## src/rtl/control_sequencer.sv

```systemverilog
// Hardwired control sequencer for the load/store datapath: fetch in T0-T2,
// then an opcode-dependent execute phase, with a HALT trap and async clear.
module control_sequencer (
  input  logic        Clock,
  input  logic        clear,
  input  logic [31:0] IR,
  input  logic        Stop,
  output logic        PCout,
  output logic        Zlowout,
  output logic        MDRout,
  output logic        Rout,
  output logic        BAout,
  output logic        Cout,
  output logic        MARin,
  output logic        Zin,
  output logic        PCin,
  output logic        MDRin,
  output logic        IRin,
  output logic        Yin,
  output logic        Rin,
  output logic        GRA,
  output logic        GRB,
  output logic        GRC,
  output logic        IncPC,
  output logic        Read,
  output logic        Write,
  output logic [4:0]  opcode,
  output logic        Run,
  output logic [3:0]  step
);

  localparam logic [3:0] S_T0    = 4'h0;
  localparam logic [3:0] S_T1    = 4'h1;
  localparam logic [3:0] S_T2    = 4'h2;
  localparam logic [3:0] S_T3    = 4'h3;
  localparam logic [3:0] S_T4    = 4'h4;
  localparam logic [3:0] S_T5    = 4'h5;
  localparam logic [3:0] S_T6    = 4'h6;
  localparam logic [3:0] S_T7    = 4'h7;
  localparam logic [3:0] S_HALT  = 4'hE;
  localparam logic [3:0] S_RESET = 4'hF;

  localparam logic [4:0] OP_LD   = 5'b00000;
  localparam logic [4:0] OP_LDI  = 5'b00001;
  localparam logic [4:0] OP_ST   = 5'b00010;
  localparam logic [4:0] OP_ADD  = 5'b00011;
  localparam logic [4:0] OP_SUB  = 5'b00100;
  localparam logic [4:0] OP_AND  = 5'b01001;
  localparam logic [4:0] OP_OR   = 5'b01010;
  localparam logic [4:0] OP_ADDI = 5'b01011;
  localparam logic [4:0] OP_JR   = 5'b10011;
  localparam logic [4:0] OP_HALT = 5'b11010;

  logic [4:0] op;
  logic       is_ld, is_ldi, is_st, is_alu, is_addi, is_jr, is_halt;
  logic       last_step;
  logic [3:0] next_step;
  logic       unused_ir;

  // Register fields are routed by the datapath itself; only the opcode matters here.
  assign unused_ir = ^IR[26:0];
  assign op        = IR[31:27];

  assign is_ld   = (op == OP_LD);
  assign is_ldi  = (op == OP_LDI);
  assign is_st   = (op == OP_ST);
  assign is_alu  = (op == OP_ADD) || (op == OP_SUB) || (op == OP_AND) || (op == OP_OR);
  assign is_addi = (op == OP_ADDI);
  assign is_jr   = (op == OP_JR);
  assign is_halt = (op == OP_HALT);

  // Anything not recognised (including nop) finishes in T3 alongside jr and halt.
  always_comb begin
    last_step = 1'b0;
    case (step)
      S_T3:    last_step = !(is_ld || is_ldi || is_st || is_alu || is_addi);
      S_T5:    last_step = is_ldi || is_alu || is_addi;
      S_T7:    last_step = 1'b1;
      default: last_step = 1'b0;
    endcase
  end

  always_comb begin
    next_step = S_T0;
    case (step)
      S_RESET: next_step = S_T0;
      S_HALT:  next_step = S_HALT;
      S_T0, S_T1, S_T2, S_T3, S_T4, S_T5, S_T6, S_T7: begin
        if (last_step)
          next_step = (is_halt || Stop) ? S_HALT : S_T0;
        else
          next_step = step + 4'h1;
      end
      default: next_step = S_T0;
    endcase
  end

  always_ff @(posedge Clock or posedge clear) begin
    if (clear) step <= S_RESET;
    else       step <= next_step;
  end

  assign Run = (step != S_RESET) && (step != S_HALT);

  always_comb begin
    PCout = 1'b0; Zlowout = 1'b0; MDRout = 1'b0; Rout = 1'b0; BAout = 1'b0; Cout = 1'b0;
    MARin = 1'b0; Zin = 1'b0; PCin = 1'b0; MDRin = 1'b0; IRin = 1'b0; Yin = 1'b0; Rin = 1'b0;
    GRA = 1'b0; GRB = 1'b0; GRC = 1'b0; IncPC = 1'b0; Read = 1'b0; Write = 1'b0;
    opcode = 5'b00000;
    case (step)
      S_T0: begin PCout = 1'b1; MARin = 1'b1; IncPC = 1'b1; Zin = 1'b1; end
      S_T1: begin Zlowout = 1'b1; PCin = 1'b1; Read = 1'b1; MDRin = 1'b1; end
      S_T2: begin MDRout = 1'b1; IRin = 1'b1; end
      S_T3: begin
        if (is_ld || is_ldi || is_st) begin
          GRB = 1'b1; BAout = 1'b1; Yin = 1'b1;
        end else if (is_alu || is_addi) begin
          GRB = 1'b1; Rout = 1'b1; Yin = 1'b1;
        end else if (is_jr) begin
          GRA = 1'b1; Rout = 1'b1; PCin = 1'b1;
        end
      end
      S_T4: begin
        // Address and immediate arithmetic both reuse the ALU add.
        if (is_ld || is_ldi || is_st || is_addi) begin
          Cout = 1'b1; Zin = 1'b1; opcode = OP_ADD;
        end else if (is_alu) begin
          GRC = 1'b1; Rout = 1'b1; Zin = 1'b1; opcode = op;
        end
      end
      S_T5: begin
        if (is_ld || is_st) begin
          Zlowout = 1'b1; MARin = 1'b1;
        end else if (is_ldi || is_alu || is_addi) begin
          Zlowout = 1'b1; GRA = 1'b1; Rin = 1'b1;
        end
      end
      S_T6: begin
        if (is_ld) begin
          Read = 1'b1; MDRin = 1'b1;
        end else if (is_st) begin
          GRA = 1'b1; Rout = 1'b1; MDRin = 1'b1;
        end
      end
      S_T7: begin
        if (is_ld) begin
          MDRout = 1'b1; GRA = 1'b1; Rin = 1'b1;
        end else if (is_st) begin
          Write = 1'b1;
        end
      end
      default: ;
    endcase
  end

endmodule
```

## config.mk

```make
export PLATFORM = asap7
export DESIGN_NAME = control_sequencer
export DESIGN_NICKNAME = d
export VERILOG_FILES = /design/src/rtl/control_sequencer.sv
export SDC_FILE = /design/constraint.sdc
export NUM_CORES = 1
export LEC_CHECK = 0
export ABC_AREA = 0
export BUFFER_PORTS_ARGS = -buffer_cell BUFx4_ASAP7_75t_R
export CORE_MARGIN = 1
export CORE_UTILIZATION = 35
export CORNER = WC
export CTS_CLUSTER_DIAMETER = 40
export DETAILED_ROUTE_END_ITERATION = 10
export GPL_TIMING_DRIVEN = 0
export PLACE_DENSITY_LB_ADDON = 0.12
export SKIP_LAST_GASP = 1
export SYNTH_ARGS = -nofsm -noshare
export SYNTH_HDL_FRONTEND = slang
export SYNTH_SLANG_ARGS = --single-unit
```

## constraint.sdc

```tcl
# times in ps, capacitances in fF
create_clock -name Clock -period 340 [get_ports Clock]
set_input_delay 17 -clock Clock [delete_from_list [all_inputs] [get_ports Clock]]
set_output_delay 17 -clock Clock [all_outputs]
set_load 2 [all_outputs]
```

; ---- Word level (Yosys, flattened, before mapping)
; Index checks and enable logic that the tools add are counted.
[totals]
input_bits = 35
wordCells = 83
output_inout_bits = 29
regBits = 4
[op_classes]
eq_ne = 19
reduce_logical = 18
addsub = 1
n_mux = 44
[op_table]
columns = cell, n
row1 = $mux W1, 27
row2 = $eq A4 B3 Y1 const B, 4
row3 = $pmux W1 S2, 8
row4 = $eq A5 B4 Y1 const B, 3
row5 = $mux W5, 3
row6 = $logic_or A1 B1 Y1, 13
row7 = $eq A5 B2 Y1 const B, 2
row8 = $eq A5 B5 Y1 const B, 2
row9 = $eq A4 B2 Y1 const B, 2
row10 = $mux W4, 2
row11 = $ne A4 B4 Y1 const B, 2
row12 = $pmux W4 S2, 1
row13 = $reduce_or A8 Y1, 1
row14 = $pmux W1 S3, 2
row15 = $eq A5 B1 Y1 const B, 1
row16 = $eq A5 B3 Y1 const B, 1
row17 = $logic_not A5 Y1, 1
row18 = $add A4 B1 Y4 const B, 1
row19 = $eq A4 B1 Y1 const B, 1
row20 = $eq A4 B4 Y1 const B, 1
row21 = $logic_not A4 Y1, 1
row22 = $pmux W1 S4, 1
row23 = $logic_and A1 B1 Y1, 1
row24 = $logic_not A1 Y1, 1

; ---- Logic depth before layout (Yosys ltp)
; Gate-level depths: netlist (run 1).
[depth]
word_depth = 10
mapped_depth = 6
depth_no_buf = 5

; ---- Worst setup path before layout (run 1)
; Ideal clock, no wire load.
[synth_path]
kind = reg-to-output
startpoint = register step[1]
endpoint = output Read
setup_slack_ps = -12.0
t_required_ps = 323.0
stages_incl_launch_ff = 7
path_buffers = 1
t_arrival_ps = 335.0
path_cell_list = DFFASRHQNx1 BUFx2 INVx1 AND2x2 AND5x1 AO21x1 AND2x2
[synth_via]
elab_chain_cells = 2
word_cells_on_any_way = 3
classes_between = eq/ne (2) / mux (1)
[synth_lines]
columns = item, line_no
row1 = from (decl), 29  ; output logic [3:0] step
row2 = from (signal assigned), 100  ; else step <= next_step;
row3 = $eq A4 B3 Y1 or $eq A4 B1 Y1 (tied branches), 110  ; case (step)
row4 = $pmux W1 S2 (*), 110
row5 = to (decl), 25  ; output logic Read,
; Every way passes the cells marked *; elsewhere a longest branch is shown, timed or not.

; ---- Worst setup path after layout (run 1)
[layout_path]
startpoint = register step[3]
endpoint = output GRA
[layout_via]
elab_chain_cells = 2
word_cells_on_any_way = 5
classes_between = eq/ne (4) / mux (1)
[layout_lines]
columns = item, line_no
row1 = $eq A4 B3 Y1 or $eq A4 B2 Y1 (tied branches), 110
row2 = $pmux W1 S4 (*), 110
row3 = to (decl), 21  ; output logic GRA,
; Marked as above.

==> impl_results.md, run 1 <==
- Outcome: complete, but fails checks
- Violations in the final reports: setup timing
- Share of cells above drive strength 1: 65.0%
- Setup repair after global routing missed its margin: yes
- Length in cells of the worst reg-to-reg path: 6
- Count of different cell masters after synthesis: 29
- Relative area change from synthesis to final layout: 77.7%
- Hold Slack: 24.7 ps
- Core Area: 29.7 µm²
- M4 routing resource usage after global routing: 1.73%
- Number of max-cap violations: 0
- Mean instance size in the synthesized netlist: 0.103 µm²
- Final setup violation count: 23
- Initial core utilization: 36.3%
- I/O Buffers: 32
- ANT cells: 0
- Max_slew headroom: 75.9%
- Crit Path Category: flop to primary output
- Detailed Routing Iterations Pass 1: 3
- Final Hold Viols: 0
- Mapped Cells: 105
- DR vias: 1,160
- Post-synth design cell area: 10.8 µm²
- Static power due to leakage: 333 nW
- Longest individual stage delay on the worst path: 104 ps
- GPL Wtd Cong: 0.473
- Die ar.: 57.1 µm²
- Later-pin clock latency in the skew report: 51 ps
- Register-to-register path setup slack: -4 ps
- Residual overflow from global routing: 0
- Clock transition at the registers of the reported paths: 16 ps
- Data required time at the worst endpoint: 323 ps
- Detail Placement HPWL: 214 µm
- Number of nets in the layout: 197
- Worst clock skew on the final layout: 1.88 ps
- Layout Cells excl Fill: 200
- Cell type of the slowest stage on the worst timing path: DFFASRHQNx1
- Number of global-route vias before repair: 1,098
- Post-route fraction of the period consumed by the critical path: 116%
- Filler Cell Count: 159
- Register bit total from synthesis: 4
- Top-area cell type share of the netlist area: 14.0%
- M2 track demand over resource: 14.1%
- Worst-margin pin slew: 77.1 ps
- H-Tree Depth: 1
- Reg2reg start: step[1]
- Kind of start point of the critical path: flop
- Wire per inst: 1.46 µm
- TritonCTS Buffers: 3
- Final setup slack of the worst path: -53.1 ps
- Cell types with the largest area share after synthesis: DFFASRHQNx1, AND2x2, OA21x2, BUFx2, AND3x1
- Number of top-level pins: 64
- Final count of pins violating max slew: 0
- Maximum number of pins on one net before global-route repair: 11
- Top post-synthesis cells by count: AND2x2, BUFx2, INVx1
- First-pass GRT wire length: 495 µm
- RR Endpoint: step[2]
- Final-layout setup total negative slack: -637 ps
- Total power divided by cell area: 13,200 mW/mm²
- Root Driver: BUFx2
- Fraction of registers with async set or reset after synthesis: 100%
- Largest registers ranked by flip-flop count: step: 4 flops
- Most common cell in the netlist: AND2x2
- Crit. End Element: primary output
- Cell-by-cell listing of the critical path: BUFx3 > AND2x4 > AND2x4 > AND5x2 > OR3x1 > BUFx6f
- Number of buffers between clock root and the deepest sink: 2
- Detailed router's first-iteration violation count: 24
- Maximum vdd ir drop: 10.7 mV
- Drt via density: 5.80
- Clock tree from TritonCTS: done
- Largest register by flop count: step
- Drc violations: 0
- Largest area contributor in the netlist: DFFASRHQNx1
- Proportion of synthesized chip area in sequential cells: 14.0%
- Std-Cell Rows: 20
- Overall routed net length: 292 µm
- Top cell by count, worst path: AND2x4
- Overall Global Routing Usage: 6.48%
- Largest fanout of any net on the critical path: 3
- Height of the die: 7.56 µm
- Peak Freq: 2540 MHz
- Number of sinks on the clock net: 4
- Antenna violation net count after detailed routing: 0
- M3 GRT Util: 12.9%
- Placed instance count: 180
- Most instantiated flip-flop cell in the synthesis netlist: DFFASRHQNx1
- Tightest Hold Check Type: input port to asynchronous set/reset pin
- Max FFs per register: 4
- Count of yosys warnings during synthesis: 1
- Arrival time of data at the critical path endpoint: 376 ps
- Fin crit period: 393 ps
- Worst slack at placement: -32.4 ps
- Most congested layer reported by global routing: M2
- Chip Width: 7.56 µm
## kinds of logic (layout without fill, tap and decap cells)
| kind of cell | after synthesis | in the layout | share of synthesized area [%] |
|---|---|---|---|
| buffers and inverters | 25 | 77 | 15.9 |
| AO/OA/AOI/OAI | 26 | 26 | 28.2 |
| other | 2 | 5 | 0.810 |
| XOR/XNOR | 1 | 1 | 1.48 |
| flip-flops | 4 | 4 | 14.0 |
| AND/OR/NAND/NOR | 47 | 47 | 39.5 |
## area by class of cell
type / count / area (µm²) / share of cell area [%]
buffer: 11 / 1.31 / 6.83
clock buffer: 3 / 0.219 / 1.14
inverter: 11 / 0.583 / 3.04
multi-input combinational: 74 / 8.37 / 43.6
sequential: 4 / 1.52 / 7.90
tap: 40 / 1.17 / 6.07
tie: 5 / 0.219 / 1.14
timing repair buffer: 52 / 5.82 / 30.3
## metal layers
metal  vias to the layer above  wire length (µm)
M4                          20                24
M1                         462                 -
M2                         604               110
M3                          74               141
M5                           0                15
M6                           0                 0
M7                           -                 0
## placed cells by master (no fill, tap or decap), types with 4 or more instances in the layout
cell type	instances
AND2x4	7
BUFx3	6
BUFx2	14
DFFASRHQNx1	4
OA21x2	8
AND3x1	7
BUFx4f	4
OR3x1	5
OR2x2	4
AND2x2	6
AO21x1	5
NAND2x1	4
BUFx6f	24
BUFx4	18
INVx1	8
TIEHIx1	4
## worst max-delay path, delay by kind of cell, from the launching register on
| family | cells | cell delay, ps |
|---|---|---|
| AND/OR/NAND/NOR | 4 | 149 |
| flip-flops | 1 | 104 |
| buffers and inverters | 2 | 70 |
## worst max path at each step
stage                        from  endpoint  slack [ps]  depth (start not counted)
after detailed placement  step[3]       GRA         -32                          6
after CTS                 step[3]       GRA         -50                          6
after global routing      step[3]       GRA         -61                          6
after global placement    step[1]      Read         -33                          7
after floorplan           step[1]      Read           2                          6
final                     step[3]       GRA         -53                          6
## metrics by stage
stage / power (mW) / area [µm²] / util [%]
5_1_grt: 0.262 / 19.2 / 64.6
3_3_place_gp: 0.176 / 15.4 / 51.8
3_5_place_dp: 0.176 / 15.4 / 51.8
4_1_cts: 0.248 / 19.0 / 63.7
2_1_floorplan: 0.128 / 11.0 / -
6_report: 0.253 / 19.2 / 64.6
## where the power goes
group | internal [mW] | switching [mW] | total, mW | leakage [nW]
combinational | 0.130 | 0.0903 | 0.220 | 322
clock | 0.00691 | 0.00481 | 0.0117 | 2.83
sequential | 0.0182 | 0.00275 | 0.0210 | 9.07
total | 0.155 | 0.0979 | 0.253 | 333
## repair_timing
item / in CTS / in global routing
hold buffers: 1 / 0
setup buffers: 17 / 3
setup endpoints to repair: 21 / 22
pin swaps: 14 / 8
resized for setup: 63 / 5
endpoints found under the hold margin: 2 / 0
Power figures use the tool's default switching activity.
==> run 2: changes to the inputs <==
--- a/config.mk
+++ b/config.mk
@@ -7,13 +7,14 @@
 export LEC_CHECK = 0
 export ABC_AREA = 0
 export BUFFER_PORTS_ARGS = -buffer_cell BUFx4_ASAP7_75t_R
+export CAP_MARGIN = 15
 export CORE_MARGIN = 1
 export CORE_UTILIZATION = 35
 export CORNER = WC
 export CTS_CLUSTER_DIAMETER = 40
 export DETAILED_ROUTE_END_ITERATION = 10
-export GPL_TIMING_DRIVEN = 0
 export PLACE_DENSITY_LB_ADDON = 0.12
+export SKIP_CTS_REPAIR_TIMING = 1
 export SKIP_LAST_GASP = 1
 export SYNTH_ARGS = -nofsm -noshare
 export SYNTH_HDL_FRONTEND = slang
==> run 2 against run 1 <==
Against the previous run: the run still ends with setup timing unresolved; wire length is 1.0% lower; clock power fell by 9%; maximum frequency increased by 2.9%; clock-buffer cell count unchanged; clock skew increased by 0.30 ps; register-to-register slack lost 14 ps; non-clock buffer count grew 6; final cell count is 3.0% higher; via count is 1.9% lower; critical path type unchanged; largest cell class unchanged.
==> impl_results.md, run 2 (synthesis gave the netlist of run 1 again) <==
- Maximum number of pins on one net before global-route repair: 10
- Clk pwr share: 4.4%
- Height of the die: 7.56 µm
- Total power: 243 µW
- Total power divided by cell area: 12,900 mW/mm²
- Number of top-level pins: 64
- Placed instance count: 191
- Kind of start point of the critical path: flop
- Kind of cell adding the most delay to the critical path: flip-flops
- Register-to-register path setup slack: -18 ps
- Final Hold Viols: 0
- Cell-internal power: 149 µW
- Largest fanout of any net on the critical path: 7
- Peak Freq: 2620 MHz
- Wire per inst: 1.40 µm
- Number of max-cap violations: 0
- Crit Path Category: flop to primary output
- NetSw: 93.9 µW
- Violations in the final reports: setup timing
- Final-layout setup total negative slack: -522 ps
- Cell type of the slowest stage on the worst timing path: DFFASRHQNx1
- Overall routed net length: 289 µm
- Longest individual stage delay on the worst path: 112 ps
- I/O Buffers: 35
- Initial core utilization: 36.3%
- Data required time at the worst endpoint: 323 ps
- Die ar.: 57.1 µm²
- Std-Cell Rows: 20
- Largest registers ranked by flip-flop count: step: 4 flops
- First-pass GRT wire length: 467 µm
- Fin crit period: 382 ps
- Crit. End Element: primary output
- Sequential cell area: 1.52 µm²
- Sequential group share of total power: 9.7%
- H-Tree Depth: 1
- Max FFs per register: 4
- Tightest Hold Check Type: input port to asynchronous set/reset pin
- Filler Cell Count: 164
- Core Area: 29.7 µm²
- Final count of pins violating max slew: 0
- Relative area change from synthesis to final layout: 74.8%
- Setup repair after global routing missed its margin: yes
- Largest register by flop count: step
- Arrival time of data at the critical path endpoint: 365 ps
- Later-pin clock latency in the skew report: 48 ps
- Clock transition at the registers of the reported paths: 14 ps
- Outcome: complete, but fails checks
- Root Driver: BUFx2
- Drt via density: 5.52
- Critical path buffer and inverter count: 2
- Detail Placement HPWL: 236 µm
- Clock tree from TritonCTS: done
- Final setup slack of the worst path: -42.0 ps
- GPL Wtd Cong: 0.480
- Worst slack at placement: -8.91 ps
- Residual overflow from global routing: 0
- Static power due to leakage: 307 nW
- Cell-by-cell listing of the critical path: BUFx2 > AND2x2 > AND3x1 > OR2x2 > BUFx4
- Total area of multi-input combinational cells: 8.30 µm²
- Max_slew headroom: 75.7%
- Commonest cells after routing, fill and taps aside: BUFx4, BUFx2, BUFx6f
- Share of cells above drive strength 1: 65.7%
- Number of sinks on the clock net: 4
- Most frequent standard cell in the layout excluding fill and tap cells: BUFx4
- Number of buffers between clock root and the deepest sink: 2
- Final setup violation count: 24
- DR vias: 1,138
- Detailed Routing Iterations Pass 1: 3
- Post-route fraction of the period consumed by the critical path: 112%
- Maximum vdd ir drop: 8.96 mV
- Layout Cells excl Fill: 206
- Switching power share of the total: 38.6%
- Worst clock skew on the final layout: 2.18 ps
- Number of nets in the layout: 203
- TritonCTS Buffers: 3
- Antenna violation net count after detailed routing: 0
- Share of power burned in combinational logic: 85.9%
- Worst-margin pin slew: 77.8 ps
- Detailed router's first-iteration violation count: 1
- Number of global-route vias before repair: 1,084
- Overall Global Routing Usage: 5.96%
- ANT cells: 0
- Drc violations: 0
- Chip Width: 7.56 µm
-- run 2: power groups by stage --
stage / Sequential, mW / Combinational, mW / Clock (mW)
detailed placement: 0.0258 / 0.163 / 0
global route: 0.0239 / 0.217 / 0.0113
floorplan: 0.0199 / 0.109 / 0
CTS: 0.0257 / 0.163 / 0.0108
global placement: 0.0258 / 0.162 / 0
finish: 0.0236 / 0.209 / 0.0106
-- run 2: tightest hold or removal path, stage by stage --
cell	delay (ps)
BUFx2	23
BUFx4	37
INVx1	30
-- run 2: through the flow --
stage                     util (%)  hold slack (ps)  area (µm²)
final                         63.5             24.9        18.9
after global routing          63.5             27.1        18.9
after CTS                     54.8            -1.53        16.3
after detailed placement      54.1             51.3        16.1
after global placement        54.1             50.5        16.1
after floorplan                  -             7.67        11.0
-- run 2: final cells by class --
| type | count | area share, % |
|---|---|---|
| Inverter | 11 | 2.78 |
| Multi-Input combinational cell | 74 | 43.9 |
| Clock buffer | 3 | 1.16 |
| Sequential cell | 4 | 8.03 |
| Tie cell | 5 | 1.16 |
| Timing Repair Buffer | 69 | 36.8 |
| Tap cell | 40 | 6.18 |
-- run 2: final timing paths --
check	from	end	cells after the start
worst max-delay path	step[1]	Rin	5
worst min-delay path	clear	step[0]	3
worst max register to register	step[2]	step[1]	7
worst min register to register	step[3]	step[0]	2
max in group asynchronous	clear	step[1]	3
min in group Clock	Stop	step[3]	3
-- run 2: metal layers --
layer / global-route usage [%] / routed length [µm] / vias up
M6: 0 / 0 / 0
M7: 0 / 0 / -
M5: 1.62 / 9 / 0
M3: 11.8 / 143 / 51
M1: - / - / 474
M4: 1.51 / 18 / 18
M2: 14.0 / 117 / 595
==> run 3: changes to the inputs <==
--- a/config.mk
+++ b/config.mk
@@ -11,6 +11,7 @@
 export CORE_MARGIN = 1
 export CORE_UTILIZATION = 35
 export CORNER = WC
+export CTS_BUF_LIST = BUFx8_ASAP7_75t_R
 export CTS_CLUSTER_DIAMETER = 40
 export DETAILED_ROUTE_END_ITERATION = 10
 export PLACE_DENSITY_LB_ADDON = 0.12
==> run 3 against run 2 <==
Against the previous run: via count increased by 1.8%; largest cell class unchanged; clock-buffer cell count stayed put; the flow still finishes with violations (setup timing); critical path depth stayed put; critical endpoint unchanged; clock power rose to 2.6 times the previous value; final cell count decreased by 0.49%.
==> impl_results.md, run 3 (synthesis gave the netlist of run 1 again) <==
- DR vias: 1,158
- Number of buffers between clock root and the deepest sink: 2
- Tightest Hold Check Type: input port to asynchronous set/reset pin
- Share of cells above drive strength 1: 65.5%
- Switching power share of the total: 36.6%
- NetSw: 94.8 µW
- Peak Freq: 2560 MHz
- Final setup violation count: 26
- Relative area change from synthesis to final layout: 76.8%
- Max FFs per register: 4
- Outcome: complete, but fails checks
- Die ar.: 57.1 µm²
- Clock transition at the registers of the reported paths: 13 ps
- M3 Wirelength: 146 µm
- Detail Placement HPWL: 236 µm
- First-pass GRT wire length: 471 µm
- Worst clock skew on the final layout: 0.923 ps
- Data required time at the worst endpoint: 323 ps
- Reg2reg start: step[2]
- Setup repair after global routing missed its margin: yes
- Largest registers ranked by flip-flop count: step: 4 flops
- Clock tree from TritonCTS: done
- Drc violations: 0
- Number of sinks on the clock net: 4
- Static power due to leakage: 313 nW
- Number of global-route vias before repair: 1,080
- Length in cells of the worst reg-to-reg path: 7
- DRT M2 WL: 115 µm
- Overall Global Routing Usage: 6.06%
- Root Driver: BUFx8
- Crit. End Element: primary output
- Final count of pins violating max slew: 0
- Residual overflow from global routing: 0
- Total power: 259 µW
- Most frequent standard cell in the layout excluding fill and tap cells: BUFx4
- Violations in the final reports: setup timing
- Final-layout setup total negative slack: -739 ps
- Arrival time of data at the critical path endpoint: 374 ps
- Max_slew headroom: 75.5%
- Largest fanout of any net on the critical path: 7
- Number of nets in the layout: 202
- Later-pin clock latency in the skew report: 57 ps
- Height of the die: 7.56 µm
- Final Hold Viols: 0
- TritonCTS Buffers: 3
- Antenna violation net count after detailed routing: 0
- Post-route fraction of the period consumed by the critical path: 115%
- Final setup slack of the worst path: -51.3 ps
- Total power divided by cell area: 13,600 mW/mm²
- RR Endpoint: step[1]
- Number of top-level pins: 64
- Kind of start point of the critical path: flop
- H-Tree Depth: 1
- Core Area: 29.7 µm²
- ANT cells: 0
- Maximum number of pins on one net before global-route repair: 10
- Hold Slack: 16.9 ps
- Startpoint of the most critical setup path: step[1]
- Std-Cell Rows: 20
- Chip Width: 7.56 µm
- Drt via density: 5.65
- Wire per inst: 1.44 µm
- Fin crit period: 391 ps
- Wire length on M4: 21 µm
- Register-to-register path setup slack: -18 ps
- Largest register by flop count: step
- Overall routed net length: 295 µm
- I/O Buffers: 35
- Filler Cell Count: 163
- Maximum vdd ir drop: 10.4 mV
- GPL Wtd Cong: 0.480
- Commonest cells after routing, fill and taps aside: BUFx4, BUFx2, BUFx6f
- Detailed router's first-iteration violation count: 3
- Crit Path Category: flop to primary output
- Detailed Routing Iterations Pass 1: 2
- Initial core utilization: 36.3%
- Critical path endpoint: Rin
- Sequential group share of total power: 9.1%
- Number of max-cap violations: 0
- Clk pwr share: 10.8%
- Share of power burned in combinational logic: 80.1%
- Cell-internal power: 164 µW
- Worst-margin pin slew: 78.4 ps
[run 3: cell count changes in the layout (fill, tap and decap cells not counted)]
cell	change
BUFx2	-3
BUFx8	+3
BUFx3	-1
[run 3: stage by stage]
stage | setup WS [ps] | area (µm²) | utilization [%] | instances
after floorplan | 2.20 | 11.0 | - | 108
after global placement | -9.45 | 16.1 | 54.1 | 191
after detailed placement | -8.91 | 16.1 | 54.1 | 191
after CTS | -66.4 | 16.6 | 55.8 | 194
after global routing | -57.5 | 19.1 | 64.2 | 205
final | -51.3 | 19.1 | 64.2 | 205
[run 3: cell type report]
cell class / instances / area (µm²) / area share, %
sequential: 4 / 1.52 / 7.94
tie: 5 / 0.219 / 1.15
inverter: 11 / 0.525 / 2.75
timing repair buffer: 68 / 6.85 / 35.9
tap: 40 / 1.17 / 6.11
multi-input combinational: 74 / 8.30 / 43.4
clock buffer: 3 / 0.525 / 2.75
[run 3: power groups by stage]
stage          logic (mW)  clock network, mW  registers [mW]
2_1_floorplan       0.109                  0          0.0199
3_3_place_gp        0.162                  0          0.0258
3_5_place_dp        0.163                  0          0.0258
4_1_cts             0.163             0.0282          0.0257
5_1_grt             0.215             0.0288          0.0239
6_report            0.207             0.0279          0.0236
[run 3: worst min path at each step]
stage	startpoint	endpoint	slack (ps)	depth (start not counted)
5_1_grt	clear	step[0]	20	3
4_1_cts	clear	step[0]	-9	2
6_report	clear	step[0]	17	3
2_1_floorplan	clear	step[0]	8	1
3_3_place_gp	clear	step[0]	50	2
3_5_place_dp	clear	step[0]	51	2
[run 3: layer usage]
layer | vias up | global-route usage (%) | part of all wire, %
M1 | 472 | - | -
M2 | 605 | 14.0 | 39
M3 | 63 | 11.9 | 49
M4 | 18 | 1.73 | 7.1
M5 | 0 | 1.84 | 3.7
M6 | 0 | 0 | 0
M7 | - | 0 | 0
[run 3: critical path, cell delays in order, from the launching register on]
cell and delay (ps):
DFFASRHQNx1 112, BUFx2 59, AND2x2 39, AND3x1 29, OR2x2 36, BUFx4 41
